Note: the PDK is modified. The flow below ran on IHP SG13G2 with a modified .lib file, in which the cells' delays, pin capacitances and power were randomly rescaled. The results are therefore not those of the original IHP SG13G2. The other PDK files (.lef, .gds, wire RC) are unchanged.

--- config.mk ---
export PLATFORM = ihp-sg13g2
export DESIGN_NAME = dual_pipe_sequencer_flat
export DESIGN_NICKNAME = d
export VERILOG_FILES = /design/src/rtl/dual_pipe_sequencer_if.sv /design/src/rtl/dual_pipe_sequencer.sv /design/src/flat_wrapper.sv
export SDC_FILE = /design/constraint.sdc
export NUM_CORES = 1
export LEC_CHECK = 0
export BUFFER_PORTS_ARGS = -buffer_cell sg13g2_buf_2
export CORE_MARGIN = 20
export CORE_UTILIZATION = 49
export DETAILED_ROUTE_END_ITERATION = 8
export LIB_FILES = /design/modified/sg13g2_stdcell_typ_1p20V_25C.lib
export PLACE_DENSITY = 0.93
export SLEW_MARGIN = 0
export SYNTH_ARGS = -nofsm -noshare
export SYNTH_HDL_FRONTEND = slang
export SYNTH_SLANG_ARGS = --single-unit
--- constraint.sdc ---
create_clock -name clk -period 1.7 [get_ports clk]
set_input_delay 0.51 -clock clk [delete_from_list [all_inputs] [get_ports clk]]
set_output_delay 0.51 -clock clk [all_outputs]
set_load 0.05 [all_outputs]
--- src/rtl/dual_pipe_sequencer_if.sv ---
// Producer handshake and lockstep pipeline issue/retire bus for dual_pipe_sequencer.
interface dual_pipe_sequencer_if #(
    parameter int unsigned DATA_W = 32
) ();
    logic              src_valid;
    logic [DATA_W-1:0] src_data;
    logic              src_ready;
    logic [DATA_W-1:0] pipeline1_inputs;
    logic [DATA_W-1:0] pipeline2_inputs;
    logic              issue_valid;
    logic [1:0]        in_valid;

    modport master (
        output src_valid, src_data, in_valid,
        input  src_ready, pipeline1_inputs, pipeline2_inputs, issue_valid
    );

    modport slave (
        input  src_valid, src_data, in_valid,
        output src_ready, pipeline1_inputs, pipeline2_inputs, issue_valid
    );
endinterface

--- src/rtl/dual_pipe_sequencer.sv ---
// Issue controller for two lockstep pipelines: credit tracking, drain and flush sequencing.
module dual_pipe_sequencer #(
    parameter int unsigned          DATA_W       = 32,
    parameter int unsigned          PIPE_DEPTH   = 4,
    parameter int unsigned          FLUSH_CYCLES = 4,
    parameter logic [DATA_W-1:0]    P2_MASK      = '0,
    localparam int unsigned         CNT_W        = $clog2(PIPE_DEPTH + 1)
) (
    input  logic                 clk,
    input  logic                 reset,
    input  logic                 enable_i,
    input  logic                 flush_req_i,
    dual_pipe_sequencer_if.slave bus,
    output logic                 flush_1_o,
    output logic                 flush_2_o,
    output logic [CNT_W-1:0]     inflight_o,
    output logic                 busy_o,
    output logic                 err_diverge_o,
    output logic                 err_underflow_o
);
    localparam int unsigned FC_W = $clog2(FLUSH_CYCLES + 1);

    typedef enum logic [2:0] {
        IDLE    = 3'd0,
        ISSUE   = 3'd1,
        DRAIN   = 3'd2,
        FLUSH   = 3'd3,
        RECOVER = 3'd4
    } state_e;

    state_e            state_q, state_d;
    logic [CNT_W-1:0]  cnt1_q, cnt1_d, cnt2_q, cnt2_d;
    logic [FC_W-1:0]   fcnt_q, fcnt_d;
    logic [DATA_W-1:0] p1_q, p2_q;
    logic              issue_valid_q, flush_q, busy_q, err_div_q, err_und_q;

    logic in_ok, xfer, dec1, dec2, diverge, under1, under2, flush_go, ready_c;

    // Handshake, credit arithmetic and next-state selection
    always_comb begin
        in_ok    = (state_q == ISSUE) || (state_q == DRAIN);
        ready_c  = (state_q == ISSUE) && enable_i && !flush_req_i &&
                   (cnt1_q < CNT_W'(PIPE_DEPTH)) && (cnt2_q < CNT_W'(PIPE_DEPTH));
        xfer     = bus.src_valid && ready_c;
        dec1     = in_ok && bus.in_valid[0];
        dec2     = in_ok && bus.in_valid[1];
        diverge  = in_ok && (bus.in_valid[0] ^ bus.in_valid[1]);
        under1   = dec1 && (cnt1_q == '0) && !xfer;
        under2   = dec2 && (cnt2_q == '0) && !xfer;
        flush_go = in_ok && (flush_req_i || diverge || under1 || under2);

        cnt1_d  = cnt1_q;
        cnt2_d  = cnt2_q;
        fcnt_d  = fcnt_q;
        state_d = state_q;

        if (xfer && !dec1)                         cnt1_d = cnt1_q + CNT_W'(1);
        else if (!xfer && dec1 && cnt1_q != '0)    cnt1_d = cnt1_q - CNT_W'(1);
        if (xfer && !dec2)                         cnt2_d = cnt2_q + CNT_W'(1);
        else if (!xfer && dec2 && cnt2_q != '0)    cnt2_d = cnt2_q - CNT_W'(1);

        case (state_q)
            IDLE:    if (enable_i) state_d = ISSUE;
            ISSUE:   if (!enable_i) state_d = DRAIN;
            DRAIN:   if (cnt1_q == '0 && cnt2_q == '0) state_d = IDLE;
            FLUSH: begin
                if (fcnt_q == '0) state_d = RECOVER;
                else              fcnt_d  = fcnt_q - FC_W'(1);
            end
            RECOVER: state_d = enable_i ? ISSUE : IDLE;
            default: state_d = IDLE;
        endcase

        // Flush entry overrides drain/enable moves and drops same-cycle retires
        if (flush_go) begin
            state_d = FLUSH;
            fcnt_d  = FC_W'(FLUSH_CYCLES - 1);
            cnt1_d  = '0;
            cnt2_d  = '0;
        end

        bus.src_ready = ready_c;
    end

    always_ff @(posedge clk) begin
        if (reset) begin
            state_q       <= IDLE;
            cnt1_q        <= '0;
            cnt2_q        <= '0;
            fcnt_q        <= '0;
            p1_q          <= '0;
            p2_q          <= '0;
            issue_valid_q <= 1'b0;
            flush_q       <= 1'b0;
            busy_q        <= 1'b0;
            err_div_q     <= 1'b0;
            err_und_q     <= 1'b0;
        end else begin
            state_q       <= state_d;
            cnt1_q        <= cnt1_d;
            cnt2_q        <= cnt2_d;
            fcnt_q        <= fcnt_d;
            issue_valid_q <= xfer && !flush_go;
            flush_q       <= (state_d == FLUSH);
            busy_q        <= (state_d != IDLE);
            err_div_q     <= err_div_q | diverge;
            err_und_q     <= err_und_q | under1 | under2;
            if (xfer) begin
                p1_q <= bus.src_data;
                p2_q <= bus.src_data ^ P2_MASK;
            end
        end
    end

    assign bus.issue_valid      = issue_valid_q;
    assign bus.pipeline1_inputs = p1_q;
    assign bus.pipeline2_inputs = p2_q;
    assign flush_1_o            = flush_q;
    assign flush_2_o            = flush_q;
    assign inflight_o           = cnt1_q;
    assign busy_o               = busy_q;
    assign err_diverge_o        = err_div_q;
    assign err_underflow_o      = err_und_q;
endmodule

--- src/flat_wrapper.sv ---
// flat-port wrapper written by rule: the top's interface ports become plain ports
module dual_pipe_sequencer_flat 
#(
    parameter int unsigned          DATA_W       = 32,
    parameter int unsigned          PIPE_DEPTH   = 4,
    parameter int unsigned          FLUSH_CYCLES = 4,
    parameter logic [DATA_W-1:0]    P2_MASK      = '0,
    localparam int unsigned         CNT_W        = $clog2(PIPE_DEPTH + 1)
)
  (clk, reset, enable_i, flush_req_i, flush_1_o, flush_2_o, inflight_o, busy_o, err_diverge_o, err_underflow_o, bus_src_valid, bus_src_data, bus_in_valid, bus_src_ready, bus_pipeline1_inputs, bus_pipeline2_inputs, bus_issue_valid);
  dual_pipe_sequencer_if #(.DATA_W(DATA_W)) bus_i ();
  input  logic clk;
  input  logic reset;
  input  logic enable_i;
  input  logic flush_req_i;
  output logic flush_1_o;
  output logic flush_2_o;
  output logic [CNT_W-1:0] inflight_o;
  output logic busy_o;
  output logic err_diverge_o;
  output logic err_underflow_o;
  input wire logic [$bits(bus_i.src_valid)-1:0] bus_src_valid;
  input wire logic [$bits(bus_i.src_data)-1:0] bus_src_data;
  input wire logic [$bits(bus_i.in_valid)-1:0] bus_in_valid;
  output wire logic [$bits(bus_i.src_ready)-1:0] bus_src_ready;
  output wire logic [$bits(bus_i.pipeline1_inputs)-1:0] bus_pipeline1_inputs;
  output wire logic [$bits(bus_i.pipeline2_inputs)-1:0] bus_pipeline2_inputs;
  output wire logic [$bits(bus_i.issue_valid)-1:0] bus_issue_valid;
  assign bus_i.src_valid = bus_src_valid;
  assign bus_i.src_data = bus_src_data;
  assign bus_i.in_valid = bus_in_valid;
  assign bus_src_ready = bus_i.src_ready;
  assign bus_pipeline1_inputs = bus_i.pipeline1_inputs;
  assign bus_pipeline2_inputs = bus_i.pipeline2_inputs;
  assign bus_issue_valid = bus_i.issue_valid;
  dual_pipe_sequencer #(.DATA_W(DATA_W), .PIPE_DEPTH(PIPE_DEPTH), .FLUSH_CYCLES(FLUSH_CYCLES), .P2_MASK(P2_MASK)) u_core (.clk(clk), .reset(reset), .enable_i(enable_i), .flush_req_i(flush_req_i), .bus(bus_i), .flush_1_o(flush_1_o), .flush_2_o(flush_2_o), .inflight_o(inflight_o), .busy_o(busy_o), .err_diverge_o(err_diverge_o), .err_underflow_o(err_underflow_o));
endmodule
--- ihp-sg13g2_excerpts/config.mk ---
# From ihp-sg13g2/config.mk (excerpt)
# A value set with ?= is a default, which the design's own settings replace.
export DONT_USE_CELLS += \
sg13g2_lgcp_1 \
sg13g2_sighold \
sg13g2_slgcp_1 \
sg13g2_dfrbp_2
export IO_PLACER_V ?= Metal2
export IO_PLACER_H ?= Metal3
export MIN_ROUTING_LAYER    ?= Metal2
export MAX_ROUTING_LAYER    ?= Metal5
--- ihp-sg13g2_excerpts/tech.lef ---
# From ihp-sg13g2/lef/sg13g2_tech.lef (excerpt)
LAYER Metal1
  TYPE ROUTING ;
  DIRECTION HORIZONTAL ;
  PITCH 0.42 ;
  WIDTH 0.16 ;
END Metal1
LAYER Metal2
  TYPE ROUTING ;
  DIRECTION VERTICAL ;
  PITCH 0.48 ;
  WIDTH 0.20 ;
END Metal2
LAYER Metal3
  TYPE ROUTING ;
  DIRECTION HORIZONTAL ;
  PITCH 0.42 ;
  WIDTH 0.20 ;
END Metal3
LAYER Metal4
  TYPE ROUTING ;
  DIRECTION VERTICAL ;
  PITCH 0.48 ;
  WIDTH 0.20 ;
END Metal4
LAYER Metal5
  TYPE ROUTING ;
  DIRECTION HORIZONTAL ;
  PITCH 0.42 ;
  WIDTH 0.20 ;
END Metal5
# From ihp-sg13g2/lef/sg13g2_stdcell.lef (excerpt)
SITE CoreSite
  CLASS CORE ;
  SIZE 0.48 BY 3.78 ;
END CoreSite
--- ihp-sg13g2_excerpts/setRC.tcl ---
# From ihp-sg13g2/setRC.tcl (excerpt)
# Resistance in kohm and capacitance in pF, per um of wire. Final timing uses extracted values instead.
set_layer_rc -layer Metal2 -resistance 2.53519E-03 -capacitance 1.69121E-04
set_layer_rc -layer Metal3 -resistance 1.54329E-03 -capacitance 1.82832E-04
set_layer_rc -layer Metal4 -resistance 6.31424E-04 -capacitance 1.66454E-04
set_layer_rc -layer Metal5 -resistance 6.84051E-04 -capacitance 8.57431E-05
set_wire_rc -signal -resistance 2.07259E-03 -capacitance 1.73072E-04
set_wire_rc -clock -resistance 2.48603E-03 -capacitance 1.44812E-04
--- ihp-sg13g2_excerpts/modified/cells.lib ---
/* modified .lib (not the original values) */
/* Excerpt of the modified library that the flow read. It holds, for a selection of cell families,
   the type with the most total area after synthesis. It also covers part of the worst setup path
   after synthesis. Delay tables are given for some arcs of that path, cut to the rows and columns
   near its slews and loads. Further tables are examples, with their first few index points only.
   Other cells, attributes and tables are omitted. */
/* /design/modified/sg13g2_stdcell_typ_1p20V_25C.lib (modified) */
library (sg13g2_stdcell_typ_1p20V_25C) {
  delay_model : table_lookup;
  capacitive_load_unit (1,pf);
  leakage_power_unit : "1pW";
  time_unit : "1ns";
  voltage_unit : "1V";
  nom_voltage : 1.2;
  power_lut_template (POWER_7x7ds1) {
    variable_1 : input_transition_time;
    variable_2 : total_output_net_capacitance;
  }
  lu_table_template (TIMING_DELAY_7x7ds1) {
    variable_1 : input_net_transition;
    variable_2 : total_output_net_capacitance;
  }
  power_lut_template (passive_POWER_7x1ds1) {
    variable_1 : input_transition_time;
  }
  cell (sg13g2_a21oi_1) {
    area : 9.072;
    cell_leakage_power : 108.753;
    pin (Y) {
      direction : "output";
      function : "!((A1*A2)+B1)";
      timing () {
        related_pin : "A1";
        timing_sense : negative_unate;
        timing_type : combinational;
        cell_rise (TIMING_DELAY_7x7ds1) {
          index_1 ("0.0186, 0.0966, 0.174");
          index_2 ("0.001, 0.0234");
          values ( \
            "0.0384664, 0.146536", \
            "0.0595712, 0.173153", \
            "0.071124, 0.195531" \
          );
        }
      }
      internal_power () {
        related_pin : "B1";
        rise_power (POWER_7x7ds1) {
          index_1 ("0.0186, 0.0966, 0.174");
          index_2 ("0.001, 0.0234");
          values ( \
            "0.00200635, 0.00240666", \
            "0.00195317, 0.00218401", \
            "0.00209094, 0.00211552" \
          );
        }
      }
    }
    pin (A1) {
      direction : "input";
      capacitance : 0.00295364;
    }
    pin (A2) {
      direction : "input";
      capacitance : 0.0029885;
    }
    pin (B1) {
      direction : "input";
      capacitance : 0.00282072;
    }
  }
  cell (sg13g2_and2_1) {
    area : 9.072;
    cell_leakage_power : 110.088;
    pin (X) {
      direction : "output";
      function : "(A*B)";
    }
    pin (A) {
      direction : "input";
      capacitance : 0.00249171;
    }
    pin (B) {
      direction : "input";
      capacitance : 0.0024854;
    }
  }
  cell (sg13g2_and4_1) {
    area : 14.5152;
    pin (X) {
      direction : "output";
      function : "(A*B*C*D)";
      timing () {
        related_pin : "D";
        timing_sense : positive_unate;
        timing_type : combinational;
        cell_rise (TIMING_DELAY_7x7ds1) {
          index_1 ("0.0186, 0.0966, 0.174");
          index_2 ("0.001, 0.0234");
          values ( \
            "0.131289, 0.209164", \
            "0.157562, 0.235797", \
            "0.176858, 0.256077" \
          );
        }
      }
    }
    pin (A) {
      direction : "input";
      capacitance : 0.00232237;
    }
    pin (B) {
      direction : "input";
      capacitance : 0.00244587;
    }
    pin (C) {
      direction : "input";
      capacitance : 0.00244137;
    }
    pin (D) {
      direction : "input";
      capacitance : 0.00244917;
    }
  }
  cell (sg13g2_buf_1) {
    area : 7.2576;
    cell_leakage_power : 72.8092;
    pin (X) {
      direction : "output";
      function : "A";
    }
    pin (A) {
      direction : "input";
      capacitance : 0.00251236;
    }
  }
  cell (sg13g2_buf_2) {
    area : 9.072;
    pin (X) {
      direction : "output";
      function : "A";
      timing () {
        related_pin : "A";
        timing_sense : positive_unate;
        timing_type : combinational;
        cell_rise (TIMING_DELAY_7x7ds1) {
          index_1 ("0.0186, 0.0966");
          index_2 ("0.001, 0.0468");
          values ( \
            "0.0499008, 0.11232", \
            "0.0832225, 0.146603" \
          );
        }
      }
    }
    pin (A) {
      direction : "input";
      capacitance : 0.00290738;
    }
  }
  cell (sg13g2_dfrbpq_1) {
    area : 48.9888;
    cell_leakage_power : 352.256;
    pin (Q) {
      direction : "output";
      function : "IQ";
      timing () {
        related_pin : "CLK";
        timing_sense : non_unate;
        timing_type : rising_edge;
        cell_rise (TIMING_DELAY_7x7ds1) {
          index_1 ("0.0186, 0.0966, 0.174");
          index_2 ("0.001, 0.0234");
          values ( \
            "0.153186, 0.217125", \
            "0.190005, 0.254508", \
            "0.215161, 0.279545" \
          );
        }
      }
    }
    pin (CLK) {
      direction : "input";
      capacitance : 0.00265889;
      internal_power () {
        rise_power (passive_POWER_7x1ds1) {
          index_1 ("0.0186, 0.0966, 0.174");
          values ( \
            "0.00938978, 0.00906142, 0.00908386" \
          );
        }
      }
    }
    pin (D) {
      direction : "input";
      capacitance : 0.00136284;
    }
    pin (RESET_B) {
      direction : "input";
      capacitance : 0.00488319;
    }
    ff (IQ,IQN) {
      clear : "RESET_B'";
      clocked_on : "CLK";
      next_state : "D";
    }
  }
  cell (sg13g2_inv_1) {
    area : 5.4432;
    cell_leakage_power : 51.0326;
    pin (Y) {
      direction : "output";
      function : "!(A)";
      timing () {
        related_pin : "A";
        timing_sense : negative_unate;
        timing_type : combinational;
        cell_rise (TIMING_DELAY_7x7ds1) {
          index_1 ("0.0186, 0.0966");
          index_2 ("0.001, 0.0234, 0.039");
          values ( \
            "0.0289962, 0.119705, 0.180673", \
            "0.0561651, 0.179604, 0.243002" \
          );
        }
      }
    }
    pin (A) {
      direction : "input";
      capacitance : 0.00301082;
    }
  }
  cell (sg13g2_mux2_1) {
    area : 18.144;
    cell_leakage_power : 199.535;
    pin (X) {
      direction : "output";
      function : "(!S*A0)+(S*A1)";
      timing () {
        related_pin : "A0";
        timing_sense : positive_unate;
        timing_type : combinational;
        cell_rise (TIMING_DELAY_7x7ds1) {
          index_1 ("0.0186, 0.0966");
          index_2 ("0.001, 0.0234, 0.039");
          values ( \
            "0.0707639, 0.134018, 0.173778", \
            "0.102573, 0.166126, 0.205972" \
          );
        }
      }
    }
    pin (A0) {
      direction : "input";
      capacitance : 0.00342008;
    }
    pin (A1) {
      direction : "input";
      capacitance : 0.00354807;
    }
    pin (S) {
      direction : "input";
      capacitance : 0.00621188;
    }
  }
  cell (sg13g2_nand2_1) {
    area : 7.2576;
    cell_leakage_power : 90.1826;
    pin (Y) {
      direction : "output";
      function : "!(A*B)";
      timing () {
        related_pin : "A";
        timing_sense : negative_unate;
        timing_type : combinational;
        cell_rise (TIMING_DELAY_7x7ds1) {
          index_1 ("0.0186, 0.0966, 0.174");
          index_2 ("0.001, 0.0234");
          values ( \
            "0.0322596, 0.123342", \
            "0.062062, 0.183908", \
            "0.0769346, 0.231897" \
          );
        }
      }
      internal_power () {
        related_pin : "B";
        rise_power (POWER_7x7ds1) {
          index_1 ("0.0186, 0.0966, 0.174");
          index_2 ("0.001, 0.0234, 0.039");
          values ( \
            "0.00145779, 0.00156805, 0.00154961", \
            "0.00134379, 0.00146632, 0.0014702", \
            "0.00143073, 0.00142023, 0.00144797" \
          );
        }
      }
    }
    pin (A) {
      direction : "input";
      capacitance : 0.00328996;
    }
    pin (B) {
      direction : "input";
      capacitance : 0.00339506;
    }
  }
  cell (sg13g2_nor2_1) {
    area : 7.2576;
    cell_leakage_power : 79.6066;
    pin (Y) {
      direction : "output";
      function : "!(A+B)";
    }
    pin (A) {
      direction : "input";
      capacitance : 0.00310149;
    }
    pin (B) {
      direction : "input";
      capacitance : 0.00297744;
    }
  }
  cell (sg13g2_nor2b_1) {
    area : 9.072;
    pin (Y) {
      direction : "output";
      function : "!(A+!B_N)";
      timing () {
        related_pin : "B_N";
        timing_sense : positive_unate;
        timing_type : combinational;
        cell_rise (TIMING_DELAY_7x7ds1) {
          index_1 ("0.0186, 0.0966");
          index_2 ("0.001, 0.0234, 0.039");
          values ( \
            "0.102804, 0.290575, 0.418981", \
            "0.150763, 0.338889, 0.46769" \
          );
        }
      }
    }
    pin (A) {
      direction : "input";
      capacitance : 0.00298195;
    }
    pin (B_N) {
      direction : "input";
      capacitance : 0.00231125;
    }
  }
  cell (sg13g2_nor4_2) {
    area : 21.7728;
    pin (Y) {
      direction : "output";
      function : "!(A+B+C+D)";
      timing () {
        related_pin : "A";
        timing_sense : negative_unate;
        timing_type : combinational;
        cell_rise (TIMING_DELAY_7x7ds1) {
          index_1 ("0.0966, 0.174");
          index_2 ("0.001, 0.0468");
          values ( \
            "0.195424, 0.589332", \
            "0.219239, 0.617265" \
          );
        }
      }
      timing () {
        related_pin : "B";
        timing_sense : negative_unate;
        timing_type : combinational;
        cell_fall (TIMING_DELAY_7x7ds1) {
          index_1 ("0.0186, 0.0966, 0.174");
          index_2 ("0.001, 0.0468");
          values ( \
            "0.0407221, 0.119024", \
            "0.0861619, 0.18688", \
            "0.113253, 0.23978" \
          );
        }
      }
    }
    pin (A) {
      direction : "input";
      capacitance : 0.00587406;
    }
    pin (B) {
      direction : "input";
      capacitance : 0.0058315;
    }
    pin (C) {
      direction : "input";
      capacitance : 0.0057855;
    }
    pin (D) {
      direction : "input";
      capacitance : 0.00564465;
    }
  }
  cell (sg13g2_o21ai_1) {
    area : 9.072;
    cell_leakage_power : 87.3816;
    pin (Y) {
      direction : "output";
      function : "!((A1+A2)*B1)";
      timing () {
        related_pin : "A1";
        timing_sense : negative_unate;
        timing_type : combinational;
        cell_rise (TIMING_DELAY_7x7ds1) {
          index_1 ("0.0186, 0.0966");
          index_2 ("0.001, 0.0234");
          values ( \
            "0.0574837, 0.192319", \
            "0.0819995, 0.220188" \
          );
        }
      }
    }
    pin (A1) {
      direction : "input";
      capacitance : 0.0030344;
    }
    pin (A2) {
      direction : "input";
      capacitance : 0.00300654;
    }
    pin (B1) {
      direction : "input";
      capacitance : 0.00288867;
    }
  }
  cell (sg13g2_or2_1) {
    area : 9.072;
    cell_leakage_power : 140.172;
    pin (X) {
      direction : "output";
      function : "(A+B)";
    }
    pin (A) {
      direction : "input";
      capacitance : 0.00313531;
    }
    pin (B) {
      direction : "input";
      capacitance : 0.00291734;
    }
  }
  cell (sg13g2_or3_1) {
    area : 12.7008;
    pin (X) {
      direction : "output";
      function : "(A+B+C)";
      timing () {
        related_pin : "C";
        timing_sense : positive_unate;
        timing_type : combinational;
        cell_fall (TIMING_DELAY_7x7ds1) {
          index_1 ("0.0186, 0.0966");
          index_2 ("0.001, 0.0234, 0.039");
          values ( \
            "0.120525, 0.200475, 0.241572", \
            "0.151196, 0.231843, 0.272616" \
          );
        }
      }
    }
    pin (A) {
      direction : "input";
      capacitance : 0.00329467;
    }
    pin (B) {
      direction : "input";
      capacitance : 0.00321009;
    }
    pin (C) {
      direction : "input";
      capacitance : 0.00305191;
    }
  }
  cell (sg13g2_tiehi) {
    area : 7.2576;
    cell_leakage_power : 73.1633;
    pin (L_HI) {
      direction : "output";
      function : "1";
    }
  }
  cell (sg13g2_xnor2_1) {
    area : 14.5152;
    cell_leakage_power : 136.337;
    pin (Y) {
      direction : "output";
      function : "!(A^B)";
      timing () {
        related_pin : "A";
        timing_sense : non_unate;
        timing_type : combinational;
        cell_rise (TIMING_DELAY_7x7ds1) {
          index_1 ("0.0186, 0.0966");
          index_2 ("0.001, 0.0234, 0.039");
          values ( \
            "0.041885, 0.14354, 0.212787", \
            "0.0630921, 0.168309, 0.237837" \
          );
        }
      }
    }
    pin (A) {
      direction : "input";
      capacitance : 0.00624019;
    }
    pin (B) {
      direction : "input";
      capacitance : 0.00564802;
    }
  }
}
Results with the modified .lib:
=== After elaboration in Yosys (flattened, before gate mapping) ===
Index checks and enable logic that the tools add are counted.

* Flip-flop bits (word level): 49
* Input port bits: 39
* Logic and storage cells: 86

* Add/subtract/negate cells: 5
* Order comparisons: 2
* Equality and inequality tests: 6
* Multiplexer cells: 14
* Bitwise operators: 5
* Reduce and logical (&&, ||, !) cells: 43

{| class="wikitable"
|+ Operators with widths
! kind !! number
|-
| 2-to-1 mux 3 bit || 9
|-
| logical AND 1 bit || 21
|-
| case mux 3 bit (5 select lines) || 1
|-
| logical NOT 3 bit || 4
|-
| == test 3 x 2 -> 1 bit (second input constant) || 3
|-
| nonzero test 3 bit || 3
|-
| subtractor 3 x 1 -> 3 bit (second input constant) || 3
|-
| adder 3 x 1 -> 3 bit (second input constant) || 2
|-
| less-than comparator 3 bit (second input constant) || 2
|-
| 2-to-1 mux 2 bit || 3
|-
| nonzero test 2 bit || 3
|-
| logical NOT 1 bit || 5
|-
| logical OR 1 bit || 4
|-
| AND reduction 2 bit || 2
|-
| == test 3 x 1 -> 1 bit (second input constant) || 1
|-
| == test 3 bit (second input constant) || 1
|-
| OR 1 bit || 3
|-
| != test 2 x 1 -> 1 bit (second input constant) || 1
|-
| OR reduction 2 bit || 1
|-
| 2-to-1 mux 1 bit || 1
|-
| inverter 1 bit || 1
|-
| XOR 1 bit || 1
|}

=== Depth between registers and ports, before layout ===
* Depth in word-level cells: 13
* Depth in mapped cells: 6
* Depth with buffers taken out: 5

=== Worst setup path after synthesis ===
Ideal clock, no wire load.

* Kind: input to register
* Start point: input bus_src_valid
* End point: register u_core.cnt2_q[2]
* Library setup time: 0.143 ns
* Arrival time: 1.402 ns
* Required time: 1.557 ns
* Setup slack: 0.156 ns
* Cell stages on the path: 6
* Path buffers: 1
* Cells stage by stage: nor2b_1 and4_1 buf_2 nor4_2 or3_1 nor4_2

* Longest elaborated chain between the ends: 7

{| class="wikitable"
|+ Ends and longest elaborated chain
! what !! line !! RTL
|-
| start, declared || flat_wrapper.sv:22 || <nowiki>input wire logic [$bits(bus_i.src_valid)-1:0] bus_src_valid;</nowiki>
|-
| logical AND 1 bit * || dual_pipe_sequencer.sv:44 || <nowiki>xfer = bus.src_valid && ready_c;</nowiki>
|-
| logical NOT 1 bit || dual_pipe_sequencer.sv:48, dual_pipe_sequencer.sv:49, dual_pipe_sequencer.sv:60 ||
|-
| logical AND 1 bit || dual_pipe_sequencer.sv:48 || <nowiki>under1 = dec1 && (cnt1_q == '0) && !xfer;</nowiki>
|-
| logical OR 1 bit (2 in a row) || dual_pipe_sequencer.sv:50 || <nowiki>flush_go = in_ok && (flush_req_i || diverge || under1 || under2);</nowiki>
|-
| logical AND 1 bit || dual_pipe_sequencer.sv:50 ||
|-
| OR reduction 2 bit (no line) || n/a ||
|-
| end signal, assigned || dual_pipe_sequencer.sv:101 || <nowiki>cnt2_q <= cnt2_d;</nowiki>
|-
| end, declared || dual_pipe_sequencer.sv:32 || <nowiki>logic [CNT_W-1:0] cnt1_q, cnt1_d, cnt2_q, cnt2_d;</nowiki>
|}

Every way passes the cells marked *; elsewhere a longest branch is shown, timed or not.
A chain may end at the register's enable or synchronous reset.

=== Worst setup path after layout ===
* Start point: register u_core.state_q[0]
* End point: output bus_src_ready

* Longest elaborated chain between the ends: 5

{| class="wikitable"
|+ Ends and longest elaborated chain
! what !! line !! RTL
|-
| start, declared || dual_pipe_sequencer.sv:31 || <nowiki>state_e state_q, state_d;</nowiki>
|-
| start signal, assigned || dual_pipe_sequencer.sv:99 || <nowiki>state_q <= state_d;</nowiki>
|-
| == test 3 x 1 -> 1 bit || dual_pipe_sequencer.sv:42 || <nowiki>ready_c = (state_q == ISSUE) && enable_i && !flush_req_i &&</nowiki>
|-
| logical AND 1 bit (3 in a row) || dual_pipe_sequencer.sv:42 ||
|-
| logical AND 1 bit || dual_pipe_sequencer.sv:43 || <nowiki>(cnt1_q < CNT_W'(PIPE_DEPTH)) && (cnt2_q < CNT_W'(PIPE_DEPTH));</nowiki>
|-
| end, declared || flat_wrapper.sv:25 || <nowiki>output wire logic [$bits(bus_i.src_ready)-1:0] bus_src_ready;</nowiki>
|}

No other way between the ends.

=== Cells and area after synthesis, for the excerpt's cell types ===
{| class="wikitable"
|+ Instances and area
! cell type !! number !! total area (um^2)
|-
| dfrbpq_1 || 49 || 2400.5
|-
| nand2_1 || 72 || 522.5
|-
| a21oi_1 || 44 || 399.2
|-
| buf_1 || 44 || 319.3
|-
| nor2_1 || 15 || 108.9
|-
| inv_1 || 9 || 49.0
|-
| nor4_2 || 2 || 43.5
|-
| xnor2_1 || 3 || 43.5
|-
| and2_1 || 4 || 36.3
|-
| mux2_1 || 2 || 36.3
|-
| or2_1 || 4 || 36.3
|-
| buf_2 || 2 || 18.1
|-
| o21ai_1 || 2 || 18.1
|-
| and4_1 || 1 || 14.5
|-
| or3_1 || 1 || 12.7
|-
| nor2b_1 || 1 || 9.1
|-
| tiehi || 1 || 7.3
|-
| types not in the excerpt (12) || 31 || 346.4
|-
| all cells || 287 || 4421.6
|}

=== Worst setup path after synthesis, arc by arc ===
Ideal clock, no wire load.

* Kind: input to register
* Input arrival: 0.5100 ns

{| class="wikitable"
|+ Arc by arc
! cell type !! timing arc !! transitions !! input slew (ns) !! fanout !! output load (pF) !! cell delay (ns) !! output arrival (ns)
|-
| nor2b_1 || B_N -> Y || rise -> rise || 0.0000 || 2 || 0.0061 || 0.1338 || 0.6438
|-
| and4_1 || D -> X || rise -> rise || 0.1061 || 1 || 0.0030 || 0.1668 || 0.8105
|-
| buf_2 || A -> X || rise -> rise || 0.0381 || 7 || 0.0241 || 0.0898 || 0.9003
|-
| nor4_2 || B -> Y || rise -> fall || 0.0537 || 3 || 0.0087 || 0.0761 || 0.9765
|-
| or3_1 || C -> X || fall -> fall || 0.0870 || 7 || 0.0227 || 0.2256 || 1.2021
|-
| nor4_2 || A -> Y || fall -> rise || 0.0998 || 1 || 0.0014 || 0.1994 || 1.4015
|}

* Arrival time: 1.4015 ns
* Required time: 1.5574 ns
* Setup slack: 0.1559 ns

Results with the modified .lib:
==> results_dict.tcl <==
set metrics [dict create \
    outcome "finished clean" \
    cts_buffers 9 \
    max_stage_delay_ps 230 \
    post_cts_resized 0 \
    r2r_slack_ps 260 \
    setup_viol 0 \
    ir_drop_v 0.00261 \
    max_slew_margin_pct 88.6 \
    reg2reg_to "u_core.fcnt_q[2]" \
    postLayoutSetupSlackWorst_ps 155 \
    finalHoldViolations 0 \
    die_w_um 135 \
    core_um2 8580 \
    drv_fanout 0 \
    drive_gt1_share_pct 31.2 \
    cap_viol_max_count 0 \
    wirelength_um 9830 \
    period_share_pct 90.9 \
    yosysSeqAreaShare_pct 54.3 \
    dp_hpwl_um 8300 \
    avgSynthCellArea_um2 15.4 \
    routed-wl-metal4_um 138 \
    synthTopCellsByArea "dfrbpq_1 54%, nand2_1 12%, a21oi_1 9.0%" \
    syn-cell-area_um2 4420 \
    path_buf_inv 1 \
    timing.fmax_mhz 647 \
    wire_per_inst_um 22.2 \
    routed-wl-metal3_um 4310 \
    p_leak_nw 215 \
    postCtsHoldBufs 0 \
    yosysWarnings 1 \
    synth_top_cell_by_area "dfrbpq_1" \
    clk_transition_reported_paths_ps 40 \
    grtUsageTotal_pct 7.29 \
    dieArea_um2 18200 \
    viasPerCell 4.93 \
    pin_count 113 \
    path_delay_family "simple AND/OR/NAND/NOR gates" \
    reg2reg_depth 6 \
    synth_top_area_share_pct 54.3 \
    drtIter0Drc 133 \
    grt_pass1_wl_um 14600 \
    clk_latency_ps 200 \
    yosys_register_bits 49 \
    final_cell_count_no_fill 442 \
    nets 476 \
    grt_max_degree 9 \
    synthesis.instances 287 \
    fin_crit_ps 1540 \
    switching_share_pct 29.0 \
    crit_chain "nor2b_2 -> and2_1 -> and3_1 -> buf_2" \
    rows 24 \
    cp.arrival_ps 1030 \
    grt_pass1_vias 2260 \
    dr.pass1.iters 4 \
    antenna_found_initial 0 \
    r2r-start "u_core.inflight_o[0]" \
    worstHoldPathCells 2 \
    numPortBuffers 112 \
    diodes 0 \
    power.internal_w 0.00191 \
    rsz0062_at_grt "false" \
    powerDensity_nw_per_um2 460 \
    dp_worst_setup_slack_ps -12.8 \
    syn2layout_area_growth_pct 32.5 \
    cts_tree "built" \
    cp-end-kind "primary output" \
    nFillCells 434 \
    fin_setup_tns_ps 0 \
    detailroute.via_count 2178 \
    cts_max_level 3 \
    well_tap_count 0 \
    worst_pin_slew_ps 285 \
    seqPwrFrac_pct 56.1 \
    cts.sinks 49 \
    routabilityCongestion 0.564 \
    postCtsSetupBuffers 0 \
    drtAntennaViolNets 0 \
    start_util_pct 51.5 \
    worstSetupPathType "reg2out" \
    startpoint_type "flop" \
    clock_path_buffers 2 \
    min_to "u_core.fcnt_q[2]" \
    min_from "u_core.fcnt_q[2]" \
    synth.most_common_cell "nand2_1" \
    wl_metal2_um 5380 \
    worstPathMaxFanout 5 \
    fp.dieH_um 135 \
    synth.top_cells.by_count "72 x nand2_1, 49 x dfrbpq_1, 44 x a21oi_1, 44 x buf_1, 15 x nor2_1" \
    slowest_stage "dfrbpq_1" \
    synthFlopType "dfrbpq_1" \
    power_frac_comb_pct 25.4 \
    worstPathRequired_ps 1190 \
    maxSlewViolCount 0 \
    drcViolationCount 0 \
    hold_path.class "reg2reg" \
    p_clk_share_pct 18.5 \
    grt-ovfl-total 0 \
    cts_root_buf "buf_4" \
    ys_types 29 \
    finalClockSkew_ps 3.62 \
    p_switching_w 0.000781 \
    place_inst 426 \
]
worst register-to-register path: stages, from the launching register on:
cell	delay [ps]
dfrbpq_1	230
nor3_1	300
a22oi_1	130
nor4_2	230
or3_1	190
buf_1	150
nor2_1	90
worst max-delay path by stage:
stage,from,end,cells after the start
floorplan,bus_src_valid,u_core.cnt2_q[2],6
global placement,bus_src_valid,u_core.bus.pipeline1_inputs[31],8
detailed placement,bus_src_valid,u_core.bus.pipeline1_inputs[24],8
CTS,u_core.state_q[0],bus_src_ready,4
global route,u_core.state_q[0],bus_src_ready,4
finish,u_core.state_q[0],bus_src_ready,4
final cells by class:
type,instances,area [µm²],share of cell area (%)
tie cells,49,356,6.07
flip-flops and latches,49,2400,41.0
repair buffers,137,1230,21.0
clock buffers,16,194,3.31
multi-input cells,182,1630,27.8
inverters,9,49.0,0.836
per-layer routing:
layer	up-vias	share of wire, %	GRT usage, %
Metal4	0	1.4	0
Metal1	1211	-	-
Metal5	-	0	0
Metal3	32	44	11.5
Metal2	935	55	18.5
cell usage in the layout (no fill, tap or decap):
cell type,instances
nor4_2,2
buf_2,120
nor2_1,15
nor4_1,2
and3_1,2
xnor2_1,3
nand3_1,1
inv_1,9
a21oi_1,44
mux2_1,2
a221oi_1,3
nor2b_1,1
or3_1,1
buf_8,2
dfrbpq_1,49
nand2b_1,3
nand2_1,72
nor2_2,1
and2_1,4
nor3_1,9
nand4_1,1
o21ai_1,2
nor3_2,2
and4_1,1
a22oi_1,3
nor2b_2,2
nand3b_1,2
buf_4,9
buf_1,22
or2_1,4
tiehi,49
per-stage QoR:
step	hold WS (ps)	area, µm²	utilization (%)	total power (W)
floorplan	279	4770	-	0.00199
global placement	299	5660	66.0	0.00218
detailed placement	302	5660	66.0	0.00221
global route	331	5860	68.3	0.00281
finish	312	5860	68.3	0.00269
CTS	315	5860	68.3	0.00271
sequential cells by signal, indices dropped and copies added, names as in the netlist:
signal / count
u_core.flush_1_o: 1
u_core.bus.pipeline1_inputs: 32
u_core.err_underflow_o: 1
u_core.inflight_o: 3
u_core.cnt2_q: 3
u_core.bus.issue_valid: 1
u_core.busy_o: 1
u_core.fcnt_q: 3
u_core.state_q: 3
u_core.err_diverge_o: 1
power groups by stage:
stage | clock (W) | sequential (W) | combinational (W)
after floorplan | 0 | 0.00163 | 0.000360
after global placement | 0 | 0.00152 | 0.000655
after detailed placement | 0 | 0.00153 | 0.000680
after CTS | 0.000512 | 0.00151 | 0.000683
after global routing | 0.000554 | 0.00152 | 0.000740
final | 0.000498 | 0.00151 | 0.000684
kinds of logic (layout without fill, tap and decap cells):
kind of cell              Yosys count  in the layout  synth area share, %
and+or+nand+nor                   125            125                 23.8
buffers and inverters              55            162                 8.74
AOI/OAI and AO/OA                  52             52                 11.2
DFF                                49             49                 54.3
xor gates and xnor gates            3              3                0.985
muxes                               2              2                0.821
other                               1             49                0.164
Power figures use the tool's default switching activity.
